[config.mk]
export PLATFORM = ihp-sg13g2
export DESIGN_NAME = stdp_ctrl
export DESIGN_NICKNAME = d
export VERILOG_FILES = /design/src/rtl/stdp_ctrl.sv
export SDC_FILE = /design/constraint.sdc
export NUM_CORES = 1
export LEC_CHECK = 0
export BUFFER_PORTS_ARGS = -buffer_cell sg13g2_buf_2
export CORE_MARGIN = 30
export CORE_UTILIZATION = 50
export DETAILED_ROUTE_END_ITERATION = 12
export PLACE_DENSITY = 0.71
export SKIP_CTS_REPAIR_TIMING = 1
export SKIP_LAST_GASP = 1
export SLEW_MARGIN = 30
export SYNTH_ARGS = -nofsm -noshare
export SYNTH_HDL_FRONTEND = slang
export SYNTH_SLANG_ARGS = --single-unit
export TNS_END_PERCENT = 5
[constraint.sdc]
create_clock -name clk -period 3.3 [get_ports clk]
set_input_delay 0.66 -clock clk [delete_from_list [all_inputs] [get_ports clk]]
set_output_delay 0.66 -clock clk [all_outputs]
set_load 0.01 [all_outputs]
[src/rtl/stdp_ctrl.sv]
// STDP learning-rule front end: times pre/post spikes per synapse and serializes
// single-step weight commands (one per cycle, registered) to the weight counter.
module stdp_ctrl #(
   parameter int N_SYN  = 4,
   parameter int AW     = 2,
   parameter int WINDOW = 8,
   parameter int TW     = 4
) (
   input  logic             clk,
   input  logic             rst,
   input  logic [N_SYN-1:0] pre_spike,
   input  logic             post_spike,
   input  logic             learn_en,
   output logic             en,
   output logic             incr,
   output logic             decr,
   output logic             sim,
   output logic [AW-1:0]    syn_addr,
   output logic             busy
);

   localparam logic [TW-1:0] LIM   = TW'(WINDOW);
   localparam logic [TW-1:0] STALE = TW'(WINDOW + 1);

   typedef enum logic {S_IDLE, S_ISSUE} state_t;

   state_t           r_state;
   state_t           w_state_nxt;
   logic [TW-1:0]    r_pre_t [N_SYN];
   logic [TW-1:0]    r_post_t;
   logic [N_SYN-1:0] r_ltp;
   logic [N_SYN-1:0] r_ltd;

   logic [N_SYN-1:0] w_ltp_ev;
   logic [N_SYN-1:0] w_ltd_ev;
   logic [N_SYN-1:0] w_iss_ltp;
   logic [N_SYN-1:0] w_iss_ltd;
   logic [N_SYN-1:0] w_ltp_nxt;
   logic [N_SYN-1:0] w_ltd_nxt;
   logic             w_go;
   logic             w_found;
   logic             w_is_ltp;
   logic [AW-1:0]    w_addr;

   always_ff @(posedge clk or posedge rst) begin
      if (rst) begin
         r_state <= S_IDLE;
      end else begin
         r_state <= w_state_nxt;
      end
   end

   always_comb begin
      w_ltp_ev    = '0;
      w_ltd_ev    = '0;
      w_iss_ltp   = '0;
      w_iss_ltd   = '0;
      w_found     = 1'b0;
      w_is_ltp    = 1'b0;
      w_addr      = '0;
      w_go        = learn_en && (r_state == S_ISSUE);
      w_ltp_nxt   = r_ltp;
      w_ltd_nxt   = r_ltd;
      w_state_nxt = S_IDLE;

      for (int i = 0; i < N_SYN; i++) begin
         w_ltp_ev[i] = learn_en && post_spike && ((r_pre_t[i] <= LIM) || pre_spike[i]);
         w_ltd_ev[i] = learn_en && pre_spike[i] && !post_spike && (r_post_t <= LIM);
      end

      // LTP has priority over LTD; lowest index wins within each kind
      for (int i = 0; i < N_SYN; i++) begin
         if (w_go && !w_found && r_ltp[i]) begin
            w_iss_ltp[i] = 1'b1;
            w_found      = 1'b1;
            w_is_ltp     = 1'b1;
            w_addr       = AW'(i);
         end
      end
      for (int i = 0; i < N_SYN; i++) begin
         if (w_go && !w_found && r_ltd[i]) begin
            w_iss_ltd[i] = 1'b1;
            w_found      = 1'b1;
            w_addr       = AW'(i);
         end
      end

      // An event identical to the one being issued is absorbed by that command;
      // an opposite event cancels the pending one of the other kind.
      for (int i = 0; i < N_SYN; i++) begin
         w_ltp_nxt[i] = r_ltp[i] && !w_iss_ltp[i];
         w_ltd_nxt[i] = r_ltd[i] && !w_iss_ltd[i];
         if (w_ltp_ev[i] && !w_iss_ltp[i]) begin
            if (w_ltd_nxt[i]) w_ltd_nxt[i] = 1'b0;
            else              w_ltp_nxt[i] = 1'b1;
         end
         if (w_ltd_ev[i] && !w_iss_ltd[i]) begin
            if (w_ltp_nxt[i]) w_ltp_nxt[i] = 1'b0;
            else              w_ltd_nxt[i] = 1'b1;
         end
      end

      if (!learn_en) begin
         w_ltp_nxt = '0;
         w_ltd_nxt = '0;
      end

      if (learn_en && ((w_ltp_nxt | w_ltd_nxt) != '0)) begin
         w_state_nxt = S_ISSUE;
      end
   end

   always_ff @(posedge clk or posedge rst) begin
      if (rst) begin
         for (int i = 0; i < N_SYN; i++) r_pre_t[i] <= STALE;
         r_post_t <= STALE;
         r_ltp    <= '0;
         r_ltd    <= '0;
         en       <= 1'b0;
         incr     <= 1'b0;
         decr     <= 1'b0;
         sim      <= 1'b0;
         syn_addr <= '0;
         busy     <= 1'b0;
      end else begin
         for (int i = 0; i < N_SYN; i++) begin
            if (pre_spike[i])           r_pre_t[i] <= '0;
            else if (r_pre_t[i] <= LIM) r_pre_t[i] <= r_pre_t[i] + 1'b1;
         end
         if (post_spike)            r_post_t <= '0;
         else if (r_post_t <= LIM)  r_post_t <= r_post_t + 1'b1;
         r_ltp <= w_ltp_nxt;
         r_ltd <= w_ltd_nxt;
         en    <= w_found;
         incr  <= w_found && w_is_ltp;
         decr  <= w_found && !w_is_ltp;
         sim   <= learn_en;
         busy  <= (w_ltp_nxt | w_ltd_nxt) != '0;
         if (w_found) syn_addr <= w_addr;
      end
   end

endmodule

### After elaboration in Yosys (flattened, before gate mapping)

Cells that the tools add are included.

* reductions and logical operators: 77
* mux-type cells: 59
* $add $sub $neg: 5
* magnitude comparators: 5
* bitwise logic cells: 1

Operators with widths (number)
* $logic_and A1 B1 Y1: 52
* $mux W4: 12
* $mux W1: 41
* $add A4 B1 Y4 const B: 5
* $le A4 B4 Y1 const B: 5
* $logic_not A1 Y1: 15
* $mux W2: 6
* $reduce_bool A2 Y1: 5
* $logic_or A1 B1 Y1: 4
* $or A4 B4 Y4: 1
* $reduce_bool A4 Y1: 1

* register bits: 36
* bits of input ports: 8
* output and inout port bits: 7

### Logic depth before layout (Yosys ltp)

Gate-level depths: netlist of the first run.

* depth after elaboration: 42
* depth in mapped cells: 8
* gate-level depth less buffers: 7

### Worst setup path before layout of the first run

Ideal clock, no wire load.

* kind: input port to flip-flop
* start: in learn_en
* end: reg busy
* stages: 8
* data required time: 3174 ps
* slack: 1691 ps
* data arrival time: 1483 ps
* path through: and2_1 buf_1 nand3_1 and2_1 o21ai_1 o21ai_1 a221oi_1 nand3_1

* longest elaborated chain between the ends: 40
* elaborated cells on any way between the ends: 105
* classes of those cells: mux: 40; bitwise: 1; reduce/logical: 64

RTL lines
* from (decl): RTL line 13 `input logic learn_en,`
* $logic_and A1 B1 Y1: RTL line 61 `w_go = learn_en && (r_state == S_ISSUE);`
* $logic_and A1 B1 Y1: RTL line 73 `if (w_go && !w_found && r_ltp[i]) begin`
* $mux W1: RTL line 73
* $logic_not A1 Y1: RTL line 73, 91, 93
* $logic_and A1 B1 Y1 (2 in series): RTL line 73
* $mux W1: RTL line 73
* $logic_not A1 Y1: RTL line 73
* $logic_and A1 B1 Y1 (2 in series): RTL line 73
* [22 not listed]
* $logic_and A1 B1 Y1: RTL line 92 `w_ltd_nxt[i] = r_ltd[i] && !w_iss_ltd[i];`
* $mux W1: RTL line 94 `if (w_ltd_nxt[i]) w_ltd_nxt[i] = 1'b0;`
* $mux W1: RTL line 93 `if (w_ltp_ev[i] && !w_iss_ltp[i]) begin`
* $mux W1: RTL line 98 `if (w_ltp_nxt[i]) w_ltp_nxt[i] = 1'b0;`
* $mux W1: RTL line 97 `if (w_ltd_ev[i] && !w_iss_ltd[i]) begin`
* $mux W4: RTL line 103 `if (!learn_en) begin`
* $or A4 B4 Y4 *: RTL line 138 `busy <= (w_ltp_nxt | w_ltd_nxt) != '0;`
* $reduce_bool A4 Y1 *: RTL line 138
* to (signal assigned): RTL line 124 `busy <= 1'b0;`
* to (signal assigned): RTL line 138
* to (decl): RTL line 19 `output logic busy`

Every way passes the cells marked *; elsewhere a longest branch is shown, timed or not.
A chain may end at the register's enable or synchronous reset.

### Worst setup path in the final report of the first run

Ends and elaborated chain as after synthesis.

==> impl_metrics.csv, run 1 <==
group,metric,value,unit
detailed_routing,ant_nets,0,
setup_path,cp-endpoint,"busy",
setup_path,rr_worst_depth,7,
final_layout,n_fill_cell,358,
setup_path,crit_path_start_kind,"input pin",
outcome,status,"finished, final reports clean",
die,die_area,19600,um2
detailed_routing,firstDrtPassIters,4,
final_layout,diodes,0,
placed_design,hpwl,4150,um
timing,worst_pin_slew,0.255,ns
grt,track_usage,3.83,%
synthesis,synthDominantCellAreaShare,53.5,%
die,coreArea,6330,um2
job,drv_cap,0,
detailed_routing,drc,0,
final_layout,mostFrequentLayoutCell,"dfrbpq_1",
detailed_routing,viasPerCell,6.46,
setup_path,rrSetupSlack,1.85,ns
placed_design,placedCellCount,205,
grt,antenna_found_initial,0,
clock_tree,clock_latency,0.23,ns
detailed_routing,drt-initial-drc-count,94,
power,p_leak,190,nW
placed_design,io_buffers,14,
timing,drv_fanout,0,
clock_tree,cts_num_sinks,35,
synthesis,synth_seq_area_share,53.5,%
clock_tree,cts_tree,"done",
die,fp.dieW,140,um
setup_path,timing.rr.start,"r_ltp[0]",
synthesis,synth_area_per_cell,17.1,um2
synthesis,synthCells,187,
die,fp-row-count,21,
grt,grt_pass1_vias,1431,
detailed_routing,routedWlPerCell,24.4,um
detailed_routing,vias,1414,
die,start_util,50.7,%
setup_path,critPathLaunch,"learn_en",
timing,fin_worst_skew,0.00536,ns
timing,max_freq,624,MHz
synthesis,synth_top_area_cell,"dfrbpq_1",
final_layout,final_cells,219,
setup_path,r2r-end,"busy",
timing,fin_setup_tns,0,ns
clock_tree,h-tree-depth,3,
clock_tree,clk_pin_slew,0.04,ns
final_layout,nets,224,
clock_tree,cts-buffers-inserted,9,
timing,fin_crit_sh,48.5,%
synthesis,synthTopCellsByArea,"dfrbpq_1 53%, nor2_1 5.9%, o21ai_1 4.0%",
final_layout,final_cell_mix,"35 x dfrbpq_1, 26 x nor2_1, 14 x o21ai_1, 14 x buf_2, 13 x nand2_1",
setup_path,crit_required,3.40,ns
timing,setup_viol,0,
timing,rsz0062_at_grt,"no",
timing,hold_violations,0,
die,die_h,140,um
die,pin_count,15,
timing,maxSlewViolCount,0,
grt,gr-usage-metal2,10.1,%
grt,grt_pass1_wl,8390,um
setup_path,end_kind,"register",
final_layout,area_delta_synth_final,9.56,%
setup_path,crit_fanout,6,
setup_path,critPathKind,"in -> reg",
synthesis,synth_cell_type_count,28,
synthesis,ys_seq_elements,35,
power,vdd_drop_max,0.00199,V
final_layout,drive_gt1_share,11.9,%
synthesis,synthesis.area,3210,um2
clock_tree,cts_root_buf,"buf_4",
detailed_routing,routed_wl,5340,um
grt,grt-ovfl-total,0,
clock_tree,clock_path_buffers,2,
grt,grt.metal4_usage,0,%
die,tap_cells,0,
synthesis,syn_nets,195,
grt,metal3_usage,5.71,%
grt,grt_max_degree,9,
timing,min_period,1.60,ns
power,pwr_density_cell,270,nW/um2
grt,grt_busiest_layer,"Metal2",
timing,relSlewSlack,89.8,%
placed_design,gp_congestion,0.504,
setup_path,cp.arrival,1.70,ns
hold_path,hold_class,"reg -> reg",
synthesis,ys_warn_count,1,
[final cells by class]
class,instances,area [um2],share of cell area (%)
clock buffers,9,131,3.72
repair buffers,20,171,4.86
flip-flops and latches,35,1710,48.8
inverters,7,38.1,1.08
multi-input cells,143,1430,40.8
clock inverters,5,27.2,0.775
[metrics by stage]
stage | power [W] | hold WS, ns | util, % | cell area [um2] | setup WS, ns
4_1_cts | 0.000953 | 0.318 | 55.5 | 3510 | 1.73
2_1_floorplan | 0.000707 | 0.294 | - | 3210 | 1.69
6_report | 0.000947 | 0.320 | 55.5 | 3510 | 1.70
3_3_place_gp | 0.000743 | 0.306 | 53.0 | 3350 | 1.57
5_1_grt | 0.000984 | 0.341 | 55.5 | 3510 | 1.62
3_5_place_dp | 0.000748 | 0.304 | 53.0 | 3350 | 1.51
[power breakdown]
group / internal (W) / switching, W
registers: 0.000612 / 0.0000232
clock network: 0.000104 / 0.000101
logic: 0.0000485 / 0.0000581
total: 0.000765 / 0.000182
[sequential cells by signal (all words and copies together) (netlist names)]
| register | cells |
|---|---|
| syn_addr | 2 |
| decr | 1 |
| r_ltd | 4 |
| busy | 1 |
| sim | 1 |
| r_ltp | 4 |
| incr | 1 |
| en | 1 |
| r_post_t | 4 |
| r_pre_t | 16 |
[routing by layer]
layer,routed length [um],vias to the layer above
Metal1,-,729
Metal5,0,-
Metal2,2840,645
Metal3,2310,40
Metal4,186,0
[synthesized netlist by cell type, drive strengths merged]
cell type and n:
nor2b 10, nand2 14, a22oi 2, and3 3, or2 3, mux2 3
nand2b 9, nand4 4, nor3 2, buf 2, and2 7, nand3 9
nor4 2, a21oi 6, or4 2, xor2 5, nand3b 5, o21ai 14
nor2 26, dfrbpq 35, inv 7, a221oi 3, xnor2 6, a21o 8
[critical path: stages]
cell and delay (ns):
buf_2 0.08, inv_1 0.06, nor2_1 0.17, nand3b_1 0.16
o21ai_1 0.18, o21ai_1 0.11, a221oi_1 0.17, nand3_1 0.10
[cells by family (layout without fill, tap and decap cells)]
| group | count (synthesis) | in the layout | synth area share, % |
|---|---|---|---|
| multiplexers | 3 | 3 | 1.70 |
| XOR/XNOR | 11 | 11 | 4.98 |
| AO/OA/AOI/OAI | 33 | 33 | 10.9 |
| flip-flops | 35 | 35 | 53.5 |
| AND/OR/NAND/NOR | 96 | 96 | 27.1 |
| buffers and inverters | 9 | 41 | 1.87 |
[worst min path at each step]
stage           startpoint     endpoint  slack, ns  cells after the start
2_1_floorplan  r_post_t[0]  r_post_t[0]       0.29                      2
3_3_place_gp    r_pre_t[7]   r_pre_t[7]       0.31                      1
3_5_place_dp   syn_addr[1]  syn_addr[1]       0.30                      2
4_1_cts        syn_addr[1]  syn_addr[1]       0.32                      2
5_1_grt         r_pre_t[3]   r_pre_t[3]       0.34                      1
6_report       syn_addr[1]  syn_addr[1]       0.32                      2
(Power assumes the default switching activity.)
==> run 2: changes to the inputs <==
- PLACE_DENSITY: 0.71 -> 0.73
- clock period: 3.3 -> 1.3 ns (I/O delays scaled with it)
==> impl_metrics.csv, run 2 (synthesized netlist as in run 1, its figures left out) <==
group,metric,value,unit
outcome,status,"finished, final reports clean",
die,start_util,50.7,%
final_layout,final_cell_mix,"31 x buf_1, 30 x dfrbpq_1, 26 x nor2_1",
die,fp-row-count,21,
timing,worst_pin_slew,0.226,ns
setup_path,rrSetupSlack,0.03,ns
setup_path,cp_num_buf_inv,1,
setup_path,worst_path_most_repeated_cell,"or4_1",
setup_path,slowest_stage,"or4_1",
setup_path,critical-path-top-delay-family,"simple AND/OR/NAND/NOR gates",
timing,setup_viol,0,
clock_tree,cts_num_sinks,35,
grt,track_usage,4.23,%
timing,rsz0062_at_grt,"yes",
clock_tree,clk_pin_slew,0.04,ns
clock_tree,cts_tree,"done",
clock_tree,cts-buffers-inserted,9,
die,pin_count,15,
timing,fin_crit_sh,97.8,%
setup_path,critical_path.max_stage_delay,0.26,ns
grt,antenna_found_initial,0,
setup_path,crit_path_start_kind,"register",
die,die_area,19600,um2
timing,worst_slack,0.0280,ns
placed_design,gp_congestion,0.496,
timing,relSlewSlack,91.0,%
die,tap_cells,0,
grt,grt_pass1_wl,9300,um
die,fp.dieW,140,um
timing,fin_worst_skew,0.00437,ns
placed_design,io_buffers,14,
final_layout,diodes,0,
placed_design,postPlaceCellArea,3520,um2
detailed_routing,routedWlPerCell,23.3,um
detailed_routing,ant_nets,0,
timing,min_period,1.27,ns
power,p_leak,181,nW
detailed_routing,routed_wl,5790,um
hold_path,hold_class,"in -> reg",
die,coreArea,6330,um2
placed_design,placedCellCount,227,
grt,grt-ovfl-total,0,
clock_tree,cts_root_buf,"buf_4",
timing,hold_violations,0,
grt,grt_pass1_vias,1551,
detailed_routing,firstDrtPassIters,4,
grt,grt_max_degree,9,
clock_tree,clock_path_buffers,2,
setup_path,path_cells,"or4_1 -> or4_1 -> inv_1 -> a221oi_1 -> a21o_1 -> o21ai_1 -> nand3_1",
final_layout,nets,253,
job,drv_cap,0,
final_layout,largest_reg_flops,16,
final_layout,postLayoutCoreUtil,59.1,%
detailed_routing,drt-initial-drc-count,91,
final_layout,drive_gt1_share,14.1,%
detailed_routing,viasPerCell,6.22,
timing,maxSlewViolCount,0,
final_layout,mostFrequentLayoutCell,"buf_1",
final_layout,final_cells,248,
placed_design,hpwl,4490,um
final_layout,area_delta_synth_final,16.6,%
clock_tree,clock_latency,0.22,ns
power,vdd_drop_max,0.00510,V
setup_path,crit_fanout,4,
setup_path,crit_required,1.40,ns
detailed_routing,drc,0,
clock_tree,h-tree-depth,3,
final_layout,final_cell_area,3740,um2
setup_path,cp.arrival,1.37,ns
setup_path,end_kind,"register",
power,pwr_density_cell,653,nW/um2
die,die_h,140,um
final_layout,regMostFlops,"r_pre_t",
timing,max_freq,786,MHz
detailed_routing,vias,1542,
placed_design,pre_cts_ws,-0.0139,ns
timing,drv_fanout,0,
setup_path,critPathKind,"reg -> reg",
-- run 2: final timing paths --
| kind | depth (start not counted) | to | from |
|---|---|---|---|
| setup reg to reg | 7 | busy | r_ltp[1] |
| setup / recovery | 7 | busy | r_ltp[1] |
| hold / removal | 1 | sim | learn_en |
| min in group asynchronous | 2 | busy | rst |
| max in group asynchronous | 3 | r_pre_t[5] | rst |
| hold reg to reg | 2 | syn_addr[1] | syn_addr[1] |
-- run 2: final cells by class --
cell class / count / area, um2
sequential: 35 / 1720
fill: 338 / 2590
multi-input combinational: 143 / 1430
inverter: 7 / 38.1
clock buffer: 9 / 131
timing repair buffer: 49 / 388
clock inverter: 5 / 27.2
-- run 2: layer usage --
layer / vias up / routed length (um) / track usage [%]
Metal1: 789 / - / -
Metal2: 689 / 3180 / 10.9
Metal3: 64 / 2350 / 6.54
Metal4: 0 / 259 / 0
Metal5: - / 0 / 0
-- run 2: through the flow --
step                setup TNS [ns]  hold WS (ns)  total power (W)
floorplan                        0         0.292          0.00179
global placement                 0         0.306          0.00191
detailed placement         -0.0139         0.301          0.00193
CTS                        -0.0253         0.148          0.00245
global route               -0.0654         0.141          0.00255
finish                           0         0.157          0.00244
-- run 2: where the power goes --
part,switching [W],internal [W]
Combinational,0.000165,0.000147
Sequential,0.0000554,0.00156
Clock,0.000253,0.000265
Total,0.000474,0.00197
==> run 3: changes to the inputs <==
- BUFFER_PORTS_ARGS: -buffer_cell sg13g2_buf_2 -> default
- DONT_BUFFER_PORTS: default -> 1
- PLACE_DENSITY: 0.73 -> 0.71
==> impl_metrics.csv, run 3 (synthesized netlist as in run 1, its figures left out) <==
group,metric,value,unit
outcome,status,"finished, final reports clean",
timing,fin_worst_skew,0.00385,ns
setup_path,crit_path_start_kind,"register",
timing,rsz0062_at_grt,"yes",
detailed_routing,ant_nets,0,
placed_design,hpwl,4120,um
detailed_routing,drc,0,
die,die_area,19600,um2
grt,grt_pass1_vias,1469,
grt,grt_max_degree,14,
final_layout,final_cell_area,3520,um2
clock_tree,h-tree-depth,3,
clock_tree,cts_num_sinks,35,
grt,track_usage,3.81,%
clock_tree,clk_pin_slew,0.04,ns
timing,holdWs,0.0662,ns
die,fp.dieW,140,um
die,tap_cells,0,
timing,fin_crit_sh,99.1,%
setup_path,crit_fanout,3,
die,pin_count,15,
timing,max_freq,776,MHz
final_layout,n_fill_cell,334,
die,start_util,50.7,%
final_layout,regMostFlops,"r_pre_t",
power,p_total,0.00238,W
timing,hold_violations,0,
detailed_routing,routed_wl,5530,um
setup_path,end_kind,"register",
timing,relSlewSlack,91.4,%
timing,fin_setup_tns,0,ns
detailed_routing,viasPerCell,6.62,
hold_path,hold-path-cell-count,0,
clock_tree,cts_tree,"done",
setup_path,cp.arrival,1.39,ns
timing,maxSlewViolCount,0,
die,fp-row-count,21,
placed_design,io_buffers,0,
detailed_routing,drt-initial-drc-count,43,
final_layout,drive_gt1_share,9.50,%
grt,antenna_found_initial,0,
detailed_routing,top_layer,"Metal5",
final_layout,nets,226,
setup_path,critPathLaunch,"r_ltp[2]",
placed_design,postPlaceCellArea,3300,um2
clock_tree,clock_path_buffers,2,
clock_tree,cts_root_buf,"buf_4",
hold_path,worstHoldStart,"learn_en",
timing,setup_viol,0,
placed_design,gp_congestion,0.496,
detailed_routing,routedWlPerCell,25.0,um
final_layout,area_delta_synth_final,9.90,%
grt,grt-ovfl-total,0,
detailed_routing,vias,1462,
final_layout,mostFrequentLayoutCell,"dfrbpq_1",
die,coreArea,6330,um2
power,pwr_density_cell,675,nW/um2
timing,worst_slack,0.0117,ns
clock_tree,clock_latency,0.22,ns
timing,min_period,1.29,ns
power,p_leak,194,nW
grt,grt_pass1_wl,8380,um
detailed_routing,metal2_length,2830,um
setup_path,critPathKind,"reg -> reg",
final_layout,final_cell_mix,"31 x dfrbpq_1, 25 x nor2_1, 19 x buf_1",
hold_path,hold_class,"in -> reg",
detailed_routing,route.metal3.wl,2320,um
detailed_routing,firstDrtPassIters,4,
power,vdd_drop_max,0.00416,V
job,drv_cap,0,
final_layout,diodes,0,
setup_path,rr_worst_depth,7,
final_layout,largest_reg_flops,16,
setup_path,crit_required,1.40,ns
placed_design,pre_cts_ws,0.0167,ns
clock_tree,cts-buffers-inserted,9,
timing,drv_fanout,0,
timing,worst_pin_slew,0.216,ns
detailed_routing,route.metal4.wl,376,um
die,die_h,140,um
setup_path,timing.rr.start,"r_ltp[2]",
==> run 3: where the power goes <==
| part | internal [W] | switching (W) | total, W |
|---|---|---|---|
| Combinational | 0.000110 | 0.000133 | 0.000244 |
| Clock | 0.000264 | 0.000246 | 0.000511 |
| Sequential | 0.00156 | 0.0000656 | 0.00162 |
==> run 3: metrics by stage <==
stage,utilization [%],cells
floorplan,-,187
global placement,52.2,200
detailed placement,52.2,200
CTS,54.6,214
global route,55.7,221
finish,55.7,221
==> run 3: worst paths after layout <==
check                             end  slack, ns
setup / recovery                 busy       0.01
hold / removal                    sim       0.07
setup reg to reg                 busy       0.01
hold reg to reg            r_pre_t[7]       0.32
max in group asynchronous  r_pre_t[6]       0.67
min in group asynchronous  r_pre_t[9]       0.25
==> run 3: area by class of cell <==
cell class	count	area [um2]	area share (%)
Clock buffer	9	131	3.71
Multi-Input combinational cell	143	1440	40.9
Sequential cell	35	1720	48.9
Timing Repair Buffer	22	165	4.69
Inverter	7	38.1	1.08
Clock inverter	5	27.2	0.772
==> run 3: routing by layer <==
layer   vias to the layer above  track usage, %
Metal2                      657            9.38
Metal1                      740               -
Metal4                        2           0.186
Metal5                        -               0
Metal3                       63            6.05
==> run 3: worst max-delay path: stages, from the launching register on <==
cell and delay (ns):
dfrbpq_2 0.21, nor4_2 0.16, nand3_1 0.15, and2_1 0.12, o21ai_1 0.15, o21ai_1 0.13, a221oi_1 0.16, nand3_1 0.09
